$ cat src/rtl/jk_bank_sequencer_if.sv
// Command handshake and observation bus for jk_bank_sequencer.
// The master side offers commands; the slave side is the sequencer.
interface jk_bank_sequencer_if #(
   parameter int WIDTH = 4,
   parameter int CNT_W = 4
);
   logic               cmd_valid;
   logic               cmd_ready;
   logic [2:0]         cmd_op;
   logic [CNT_W-1:0]   cmd_cnt;
   logic [WIDTH-1:0]   cmd_data;
   logic               abort;
   logic [2*WIDTH-1:0] jk_bus;
   logic [WIDTH-1:0]   q;
   logic               busy;
   logic               done;

   modport master (
      output cmd_valid, cmd_op, cmd_cnt, cmd_data, abort,
      input  cmd_ready, jk_bus, q, busy, done
   );

   modport slave (
      input  cmd_valid, cmd_op, cmd_cnt, cmd_data, abort,
      output cmd_ready, jk_bus, q, busy, done
   );
endinterface

$ cat src/rtl/jk_bank_sequencer.sv
// Multi-cycle command sequencer driving a WIDTH-bit JK flop bank, one J/K code per bit per clock.
// Optional JK_SATURATE_EN: INC/DEC stick at all-ones/zero instead of wrapping.

// One bank bit: decodes the captured op into a JK code and applies JK semantics.
module jk_bit_cell (
   input  logic [2:0] op,
   input  logic       en,
   input  logic       d,
   input  logic       lo_ones,
   input  logic       lo_zeros,
   input  logic       qb,
   output logic [1:0] jk,
   output logic       qn
);
   localparam logic [2:0] OP_CLR  = 3'd1;
   localparam logic [2:0] OP_SET  = 3'd2;
   localparam logic [2:0] OP_TGL  = 3'd3;
   localparam logic [2:0] OP_INC  = 3'd4;
   localparam logic [2:0] OP_DEC  = 3'd5;
   localparam logic [2:0] OP_LOAD = 3'd6;

   always_comb begin
      jk = 2'b00;
      if (en) begin
         case (op)
            OP_CLR:  jk = d ? 2'b01 : 2'b00;
            OP_SET:  jk = d ? 2'b10 : 2'b00;
            OP_TGL:  jk = d ? 2'b11 : 2'b00;
            // ripple-carry / borrow expressed as a toggle when all lower bits allow it
            OP_INC:  jk = lo_ones  ? 2'b11 : 2'b00;
            OP_DEC:  jk = lo_zeros ? 2'b11 : 2'b00;
            OP_LOAD: jk = d ? 2'b10 : 2'b01;
            default: jk = 2'b00;
         endcase
      end
   end

   always_comb begin
      qn = qb;
      case (jk)
         2'b01:   qn = 1'b0;
         2'b10:   qn = 1'b1;
         2'b11:   qn = ~qb;
         default: qn = qb;
      endcase
   end
endmodule

module jk_bank_sequencer #(
   parameter int WIDTH = 4,
   parameter int CNT_W = 4
) (
   input  logic             clk,
   input  logic             rst_n,
   jk_bank_sequencer_if.slave bus
);
   typedef enum logic [1:0] {S_IDLE, S_EXEC, S_DONE} state_t;

   state_t                  state, state_nxt;
   logic [2:0]              op_r;
   logic [WIDTH-1:0]        data_r;
   logic [WIDTH-1:0]        q_r, q_nxt;
   logic [CNT_W-1:0]        rem_r;
   logic                    accept, step_en, sat;
   logic [WIDTH-1:0]        lo_ones, lo_zeros;
   logic [WIDTH-1:0][1:0]   jk;

   assign accept = bus.cmd_valid && (state == S_IDLE);

`ifdef JK_SATURATE_EN
   localparam logic [2:0] OP_INC = 3'd4;
   localparam logic [2:0] OP_DEC = 3'd5;
   // at the limit the whole bank holds; the step still consumes its cycle
   assign sat = ((op_r == OP_INC) && (&q_r)) || ((op_r == OP_DEC) && ~(|q_r));
`else
   assign sat = 1'b0;
`endif

   // abort suppresses the step in the cycle it is seen
   assign step_en = (state == S_EXEC) && !bus.abort && !sat;

   assign lo_ones[0]  = 1'b1;
   assign lo_zeros[0] = 1'b1;
   for (genvar i = 1; i < WIDTH; i++) begin : g_chain
      assign lo_ones[i]  = lo_ones[i-1]  & q_r[i-1];
      assign lo_zeros[i] = lo_zeros[i-1] & ~q_r[i-1];
   end

   jk_bit_cell u_cell [WIDTH-1:0] (
      .op       (op_r),
      .en       (step_en),
      .d        (data_r),
      .lo_ones  (lo_ones),
      .lo_zeros (lo_zeros),
      .qb       (q_r),
      .jk       (jk),
      .qn       (q_nxt)
   );

   always_ff @(posedge clk or negedge rst_n) begin
      if (!rst_n) state <= S_IDLE;
      else        state <= state_nxt;
   end

   always_comb begin
      state_nxt = state;
      case (state)
         S_IDLE:  if (accept) state_nxt = S_EXEC;
         S_EXEC:  if (bus.abort || rem_r == CNT_W'(1)) state_nxt = S_DONE;
         S_DONE:  state_nxt = S_IDLE;
         default: state_nxt = S_IDLE;
      endcase
   end

   always_ff @(posedge clk or negedge rst_n) begin
      if (!rst_n) begin
         op_r   <= 3'd0;
         data_r <= '0;
         rem_r  <= '0;
         q_r    <= '0;
      end else begin
         if (accept) begin
            op_r   <= bus.cmd_op;
            data_r <= bus.cmd_data;
            rem_r  <= (bus.cmd_cnt == '0) ? CNT_W'(1) : bus.cmd_cnt;
         end else if (state == S_EXEC) begin
            rem_r  <= rem_r - CNT_W'(1);
         end
         // jk is zero outside EXEC, so this holds q there
         q_r <= q_nxt;
      end
   end

   assign bus.cmd_ready = (state == S_IDLE);
   assign bus.busy      = (state != S_IDLE);
   assign bus.done      = (state == S_DONE);
   assign bus.q         = q_r;
   assign bus.jk_bus    = jk;
endmodule

$ cat src/flat_wrapper.sv
// flat-port wrapper written by rule: the top's interface ports become plain ports
module jk_bank_sequencer_flat 
#(
   parameter int WIDTH = 4,
   parameter int CNT_W = 4
)
  (clk, rst_n, bus_cmd_valid, bus_cmd_op, bus_cmd_cnt, bus_cmd_data, bus_abort, bus_cmd_ready, bus_jk_bus, bus_q, bus_busy, bus_done);
  jk_bank_sequencer_if #(.WIDTH(WIDTH), .CNT_W(CNT_W)) bus_i ();
  input  logic clk;
  input  logic rst_n;
  input wire logic [$bits(bus_i.cmd_valid)-1:0] bus_cmd_valid;
  input wire logic [$bits(bus_i.cmd_op)-1:0] bus_cmd_op;
  input wire logic [$bits(bus_i.cmd_cnt)-1:0] bus_cmd_cnt;
  input wire logic [$bits(bus_i.cmd_data)-1:0] bus_cmd_data;
  input wire logic [$bits(bus_i.abort)-1:0] bus_abort;
  output wire logic [$bits(bus_i.cmd_ready)-1:0] bus_cmd_ready;
  output wire logic [$bits(bus_i.jk_bus)-1:0] bus_jk_bus;
  output wire logic [$bits(bus_i.q)-1:0] bus_q;
  output wire logic [$bits(bus_i.busy)-1:0] bus_busy;
  output wire logic [$bits(bus_i.done)-1:0] bus_done;
  assign bus_i.cmd_valid = bus_cmd_valid;
  assign bus_i.cmd_op = bus_cmd_op;
  assign bus_i.cmd_cnt = bus_cmd_cnt;
  assign bus_i.cmd_data = bus_cmd_data;
  assign bus_i.abort = bus_abort;
  assign bus_cmd_ready = bus_i.cmd_ready;
  assign bus_jk_bus = bus_i.jk_bus;
  assign bus_q = bus_i.q;
  assign bus_busy = bus_i.busy;
  assign bus_done = bus_i.done;
  jk_bank_sequencer #(.WIDTH(WIDTH), .CNT_W(CNT_W)) u_core (.clk(clk), .rst_n(rst_n), .bus(bus_i));
endmodule
$ cat config.mk
export PLATFORM = asap7
export DESIGN_NAME = jk_bank_sequencer_flat
export DESIGN_NICKNAME = d
export VERILOG_FILES = /design/src/rtl/jk_bank_sequencer_if.sv /design/src/rtl/jk_bank_sequencer.sv /design/src/flat_wrapper.sv
export SDC_FILE = /design/constraint.sdc
export NUM_CORES = 1
export LEC_CHECK = 0
export BUFFER_PORTS_ARGS = -buffer_cell BUFx2_ASAP7_75t_R
export CORE_MARGIN = 1.5
export CORE_UTILIZATION = 35
export CORNER = WC
export DETAILED_ROUTE_END_ITERATION = 10
export GPL_ROUTABILITY_DRIVEN = 0
export PLACE_DENSITY = 0.65
export SYNTH_ARGS = -nofsm -noshare
export SYNTH_HDL_FRONTEND = slang
export SYNTH_SLANG_ARGS = --single-unit
$ cat constraint.sdc
# times in ps, capacitances in fF
create_clock -name clk -period 510 [get_ports clk]
set_input_delay 51 -clock clk [delete_from_list [all_inputs] [get_ports clk]]
set_output_delay 51 -clock clk [all_outputs]
set_load 2 [all_outputs]
# == Word-level counts from Yosys, hierarchy flattened ==
# Index checks and enable logic that the tools add are counted.
# classes
n_addsub,1
eq_ne,23
reduce_logical,14
muxes,40
bitwise,8
# ops
operator,n
$mux W2,24
$pmux W2 S6,3
$eq A2 B2 Y1 const B,9
$mux W4,3
$pmux W1 S3,4
$reduce_bool A3 Y1,4
$eq A2 B1 Y1 const B,5
$pmux W2 S5,1
$eq A3 B3 Y1 const B,3
$eq A3 B2 Y1 const B,2
$and A1 B1 Y1,4
$eq A4 B1 Y1 const B,1
$logic_not A4 Y1,1
$mux W1,4
$ne A2 B1 Y1 const B,2
$not A1 Y1,4
$pmux W2 S2,1
$reduce_bool A2 Y1,2
$sub A4 B1 Y4 const B,1
$eq A3 B1 Y1 const B,1
$logic_and A1 B1 Y1,2
$logic_not A2 Y1,1
$reduce_and A2 Y1,1
$reduce_or A2 Y1,1
other kinds (2),2
# word_totals
output_inout_bits,15
word_cells,94
inputBits,15
regBits,17

# == Depth between registers and ports, before layout ==
# Gate-level depths: netlist of run 1.
# logic_depth
ltp_word,8
ltp_mapped,7
depth_no_buf,5

# == Hierarchy ==
# A second synthesis of run 1 with hierarchy kept.
# hier_totals
cells_unflattened,158
area_unflattened_um2,19.027
# modules_own_cells
mod,n_inst,cells_each,area_per_inst_um2
jk_bank_sequencer,1,86,12.320
jk_bit_cell,4,18,1.677

# == Least setup slack after synthesis of run 1 ==
# OpenSTA, ideal clock, no wires.
# synth_path
kind,reg2reg
startpoint,register u_core.state[1]
endpoint,"register u_core.q_r[2], in the netlist u_core.bus.q[2]"
path_stages_with_launch,7
path_buffers,1
synth_period_minus_slack_ps,395.9
required_time_ps,473.5
t_arrival_ps,359.4
slack_ps,114.1
setup_time_ps,36.5
cell_sequence,DFFASRHQNx1 INVx2 OR3x1 BUFx6f OR4x1 OA211x2 AOI21x1
# synth_via
elab_chain_len,5
word_cells_on_any_way,8
# synth_lines
item,line_no,source
"start, declared",jk_bank_sequencer.sv:59,"state_t state, state_nxt;"
"start signal, assigned",jk_bank_sequencer.sv:102,else state <= state_nxt;
$eq A2 B1 Y1 (*),jk_bank_sequencer.sv:80,assign step_en = (state == S_EXEC) && !bus.abort && !sat;
$logic_and A1 B1 Y1 (*),jk_bank_sequencer.sv:80,
$mux W2 (*),jk_bank_sequencer.sv:24,if (en) begin
$eq A2 B2 Y1 / $eq A2 B1 Y1 (equally long branches),jk_bank_sequencer.sv:40,case (jk)
$pmux W1 S3 / $reduce_bool A3 Y1 (equally long branches),n/a,
"end signal, assigned",jk_bank_sequencer.sv:130,q_r <= q_nxt;
"end, declared",jk_bank_sequencer.sv:62,"logic [WIDTH-1:0] q_r, q_nxt;"
# Mark *: on every way between the ends. The rest lies on a longest branch, timed or not.
# A chain may end at the register's enable or synchronous reset.

# == Worst setup path after layout of run 1 ==
# layout_path
startpoint,register u_core.state[1]
endpoint,output port bus_jk_bus[4]
# layout_via
elab_chain_len,3
# layout_lines
item,line_no,source
$eq A2 B1 Y1,jk_bank_sequencer.sv:80,
$logic_and A1 B1 Y1,jk_bank_sequencer.sv:80,
$mux W2,jk_bank_sequencer.sv:24,
"end, declared",flat_wrapper.sv:17,output wire logic [$bits(bus_i.jk_bus)-1:0] bus_jk_bus;
# Every way passes these cells.

==> results of run 1 <==
## registers in the layout, summed over array words and instances, names as in the netlist
register / count
u_core.bus.q: 4
u_core.state: 2
u_core.data_r: 4
u_core.rem_r: 4
u_core.op_r: 3
## final timing paths
kind / depth (start not counted) / start / slack, ps / to
setup / recovery: 5 / u_core.state[1] / 36 / bus_jk_bus[4]
hold / removal: 2 / bus_cmd_data[0] / 8 / u_core.data_r[0]
setup reg to reg: 5 / u_core.state[1] / 99 / u_core.bus.q[2]
hold reg to reg: 1 / u_core.bus.q[3] / 85 / u_core.bus.q[3]
max in group asynchronous: 2 / rst_n / 462 / u_core.rem_r[1]
min in group asynchronous: 2 / rst_n / 14 / u_core.bus.q[3]
## power groups by stage
stage | combinational (mW) | clock [mW] | sequential (mW)
3_5_place_dp | 0.115 | 0 | 0.0739
2_1_floorplan | 0.109 | 0 | 0.0671
6_report | 0.122 | 0.0159 | 0.0699
5_1_grt | 0.128 | 0.0176 | 0.0713
3_3_place_gp | 0.114 | 0 | 0.0735
4_1_cts | 0.115 | 0.0167 | 0.0730
## per-layer routing
| metal | GRT usage (%) | routed length (um) | vias up |
|---|---|---|---|
| M7 | 0 | 0 | - |
| M6 | 0 | 0 | 0 |
| M5 | 1.18 | 10 | 0 |
| M4 | 2.57 | 43 | 12 |
| M3 | 8.66 | 168 | 85 |
| M2 | 8.66 | 130 | 704 |
| M1 | - | - | 526 |
## layout by cell type, fill, tap and decap left out
cell type and n:
OA21x2 3, DFFASRHQNx1 17, AND2x2 10, XNOR2x2 2, INVx1 17, TIEHIx1 17
OR2x2 3, AOI21x1 6, OAI21x1 5, AND3x1 4, BUFx2 40, OA211x2 8
AND4x1 3, AO21x1 14, OA22x2 1, AO32x1 2, OR3x1 11, OR4x1 2
BUFx6f 1, INVx2 1, NOR2x1 10, NAND2x1 4
## area by class of cell
cell class              count  area (um2)
multi-input cells          88        8.63
repair buffers             37        2.77
inverters                  18       0.802
fillers                   257        25.9
tie cells                  17       0.744
flip-flops and latches     17        6.44
clock buffers               4       0.292
well taps                  50        1.46
## timing repair
action                                  in CTS  in global routing
hold endpoints to repair                    17                  0
endpoints found under the setup margin       0                  2
setup buffers                                0                  4
hold buffers                                 1                  0
## worst max-delay path, stage by stage, from the launching register on
cell	delay [ps]
DFFASRHQNx1	121
INVx2	25
OR3x1	72
NOR2x1	36
OA211x2	66
BUFx2	37
## logic make-up after synthesis
family	share of synthesized area, %
buf+inv	11.5
other cells	0.256
compound gates	24.1
simple gates	24.5
flops	37.7
xor+xnor	1.88
==> reports/qor.txt, run 1 <==
Setup CP Type -> register to output port
largest net degree at the start of global routing -> 18
row cnt -> 25
cell internal pwr -> 0.120 mW
Clock power frac -> 7.6%
largest cells by area after synthesis -> DFFASRHQNx1 (38%), AO21x1 (7.2%), BUFx2 (6.0%)
Final Non-Filler Cells -> 231
CTS Buffer Depth -> 2
DRC Markers -> 0
drt via density -> 5.74
First-pass DRT Iterations -> 2
Yosys cell types -> 22
switching part of the total -> 42.3%
# setup viols final -> 0
Sequential Power Share -> 33.6%
overall routing resource usage -> 4.33%
PwrDens -> 9840 mW/mm2
Initial Util -> 36.3%
Worst-path clk slew -> 47 ps
Hold Fails Final Rpt -> 0
1st-iter DRT viols -> 7
fraction of layout cells with a size suffix above 1 -> 38.1%
worst path required time -> 459 ps
Die Y -> 9.99 um
Clock Latency Late Sink -> 65 ps
fin util -> 45.0%
sequential fraction of the synthesis area -> 37.7%
status -> finished clean
final worst-path cycle share -> 93.0%
via count -> 1327
area grow syn2layout -> 23.7%
Post-Syn Area -> 17.1 um2
post-cts sizing count -> 0
Gate Count Post-Synth -> 139
max_slew headroom -> 62.7%
setup tns final -> 0 ps
number of antenna diodes -> 0
vias in the first global route -> 1243
HPWL after DPL -> 287 um
Nets -> 197
global-route wire length before repair -> 559 um
critical path endpoint category -> output port
worst-margin pin slew -> 119 ps
Placement Cell Area -> 20.4 um2
Routed Wire Length -> 352 um
final antenna-violating net count -> 0
Num CTS Buffers -> 3
Syn Area/Cell -> 0.123 um2
register bit total from synthesis -> 17
Gate power share -> 58.8%
Routed WL per cell -> 1.52 um
Die X -> 9.99 um
htree depth -> 1
final hold slack -> 8.47 ps
dpl cells -> 222
Overflow after GRT -> 0
core area -> 47.0 um2
Synth area leader -> DFFASRHQNx1
Final Max Slew Viols -> 0
VDD IR max -> 1820 uV
static leakage -> 205 nW
dpl ws -> 89.4 ps
skew final -> 5.51 ps
Synth warnings -> 1
Final Total Pwr -> 0.208 mW
min setup slack post-route -> 35.7 ps
Crit path arrival time -> 423 ps
Total Die Area -> 99.7 um2
top cell type's share of synthesized area -> 37.7%
min Tclk post-route -> 474 ps
CTS tree -> done
port bufs -> 29
asr flop ratio synth -> 100%
root buf cell -> BUFx2
RSZ-0062 raised after global routing -> false
fmax -> 2110 MHz
CP Launch Type -> register
total of max-cap violations -> 0
NetSw -> 0.0881 mW
Synth Flop Type -> DFFASRHQNx1
Synth top cells by count -> DFFASRHQNx1 (17), INVx1 (17), AO21x1 (14), BUFx2 (14), OR3x1 (11)
worst-path fanout max -> 8
Hold Crit Class -> input pin to register
design area -> 21.1 um2
number of top-level pins -> 30
Clock Sinks -> 17
Power figures use the tool's default switching activity.
==> run 2, diff against run 1 <==
- clock period: 510 -> 565 ps (I/O delays scaled with it)
==> run 2 against run 1 <==
Flip-flop and latch count is the same. Die area is the same. Clock power grew 20%. Critical endpoint is now bus_jk_bus[7]. Combinational power shrank 20%. Register-to-register slack gained 40 ps. First-iteration DRC count grew to 3.4 times the previous value. Non-clock buffer count shrank 7. Sequential share of layout area grew 0.67 points. Sequential power shrank 1%.
==> reports/qor.txt, run 2 (synthesis results as in run 1) <==
final antenna-violating net count -> 0
max_slew headroom -> 54.2%
RR Startpoint -> u_core.state[1]
1st-iter DRT viols -> 24
NetSw -> 0.0779 mW
Initial Util -> 36.3%
area grow syn2layout -> 21.1%
worst path required time -> 508 ps
vias in the first global route -> 1273
DRC Markers -> 0
Overflow after GRT -> 0
final worst-path cycle share -> 91.7%
Final Total Pwr -> 0.186 mW
CP Launch Type -> register
Num CTS Buffers -> 3
largest net degree at the start of global routing -> 18
total of max-cap violations -> 0
Routed Wire Length -> 349 um
worst-case hold path end point -> u_core.data_r[0]
skew final -> 6.39 ps
worst-path fanout max -> 9
fraction of layout cells with a size suffix above 1 -> 35.6%
Total Die Area -> 99.7 um2
number of top-level pins -> 30
Hold Crit Class -> input pin to register
status -> finished clean
Min-Delay Path Depth -> 2
worst reg2reg path depth -> 5
Clock Sinks -> 17
setup tns final -> 0 ps
Gate power share -> 52.6%
Die Y -> 9.99 um
design area -> 20.7 um2
RSZ-0062 raised after global routing -> false
VDD IR max -> 1780 uV
Clock power frac -> 10.3%
fillers -> 250
Sequential Power Share -> 37.2%
Die X -> 9.99 um
drt via density -> 5.88
CP Buf/Inv Count -> 3
worst path cell trace -> INVx1, AND4x1, OA211x2, OAI21x1, INVx1, BUFx2
number of antenna diodes -> 0
overall routing resource usage -> 4.44%
min Tclk post-route -> 518 ps
fin util -> 44.0%
row cnt -> 25
via count -> 1317
global-route wire length before repair -> 577 um
Final Max Slew Viols -> 0
Crit path arrival time -> 461 ps
CTS Buffer Depth -> 2
dpl ws -> 132 ps
port bufs -> 29
static leakage -> 200 nW
kind of cell adding the most delay to the critical path -> flip-flops
switching part of the total -> 41.9%
CP dominant cell by count -> INVx1
setup slack, reg-to-reg -> 139 ps
worst-margin pin slew -> 147 ps
Setup CP Type -> register to output port
fmax -> 1930 MHz
HPWL after DPL -> 286 um
htree depth -> 1
critical path endpoint category -> output port
# setup viols final -> 0
hold path start -> bus_cmd_data[0]
Clock Latency Late Sink -> 67 ps
RR Endpoint -> u_core.bus.q[2]
crit-path max cell delay -> 146 ps
CP max stage cell -> DFFASRHQNx1
Hold Fails Final Rpt -> 0
core area -> 47.0 um2
most common cell after layout, fill and taps aside -> BUFx2
most frequent cells in the layout -> BUFx2 (33), INVx1 (17), DFFASRHQNx1 (17), TIEHIx1 (17), AO21x1 (14)
Nets -> 190
cell internal pwr -> 0.108 mW
Routed WL per cell -> 1.56 um
Placement Cell Area -> 20.2 um2
First-pass DRT Iterations -> 3
PwrDens -> 8990 mW/mm2
root buf cell -> BUFx2
Worst-path clk slew -> 50 ps
CTS tree -> done
min setup slack post-route -> 47.2 ps
## run 2: final cells by class
cell class                 count  area (um2)  share of cell area, %
inverter                      18       0.802                   3.88
multi-input combinational     88        8.63                   41.7
tap                           50        1.46                   7.05
clock buffer                   4       0.423                   2.04
tie                           17       0.744                   3.59
sequential                    17        6.44                   31.1
timing repair buffer          30        2.19                   10.6
## run 2: through the flow
step / hold WS [ps] / instances
after detailed placement: 81.7 / 219
after floorplan: 28.3 / 155
after CTS: 10.9 / 224
after global routing: 7.40 / 224
after global placement: 80.8 / 219
final: 14.3 / 224
## run 2: timing repair
| action | in CTS | in global routing |
|---|---|---|
| resized for setup | 0 | 0 |
| setup buffers | 0 | 0 |
| hold endpoints to repair | 17 | 0 |
| hold buffers | 1 | 0 |
## run 2: power groups by stage
stage / sequential (mW) / clock (mW) / combinational, mW
6_report: 0.0691 / 0.0191 / 0.0978
3_5_place_dp: 0.0702 / 0 / 0.0982
3_3_place_gp: 0.0698 / 0 / 0.0974
5_1_grt: 0.0709 / 0.0206 / 0.104
2_1_floorplan: 0.0605 / 0 / 0.0983
4_1_cts: 0.0693 / 0.0198 / 0.0987
## run 2: how the worst max path moves through the flow
stage	start	to	slack (ps)	cells after the start
finish	u_core.op_r[0]	bus_jk_bus[7]	47	6
global route	u_core.op_r[0]	bus_jk_bus[7]	26	6
CTS	u_core.op_r[0]	bus_jk_bus[7]	45	6
detailed placement	u_core.op_r[0]	bus_jk_bus[7]	132	6
global placement	u_core.op_r[0]	bus_jk_bus[7]	129	6
floorplan	u_core.state[1]	u_core.bus.q[2]	169	6
## run 2: layer usage
layer,global-route usage [%],routed length [um],vias to the layer above
M1,-,-,512
M3,8.72,169,78
M4,2.29,41,13
M2,9.21,128,714
M6,0,0,0
M7,0,0,-
M5,1.39,10,0
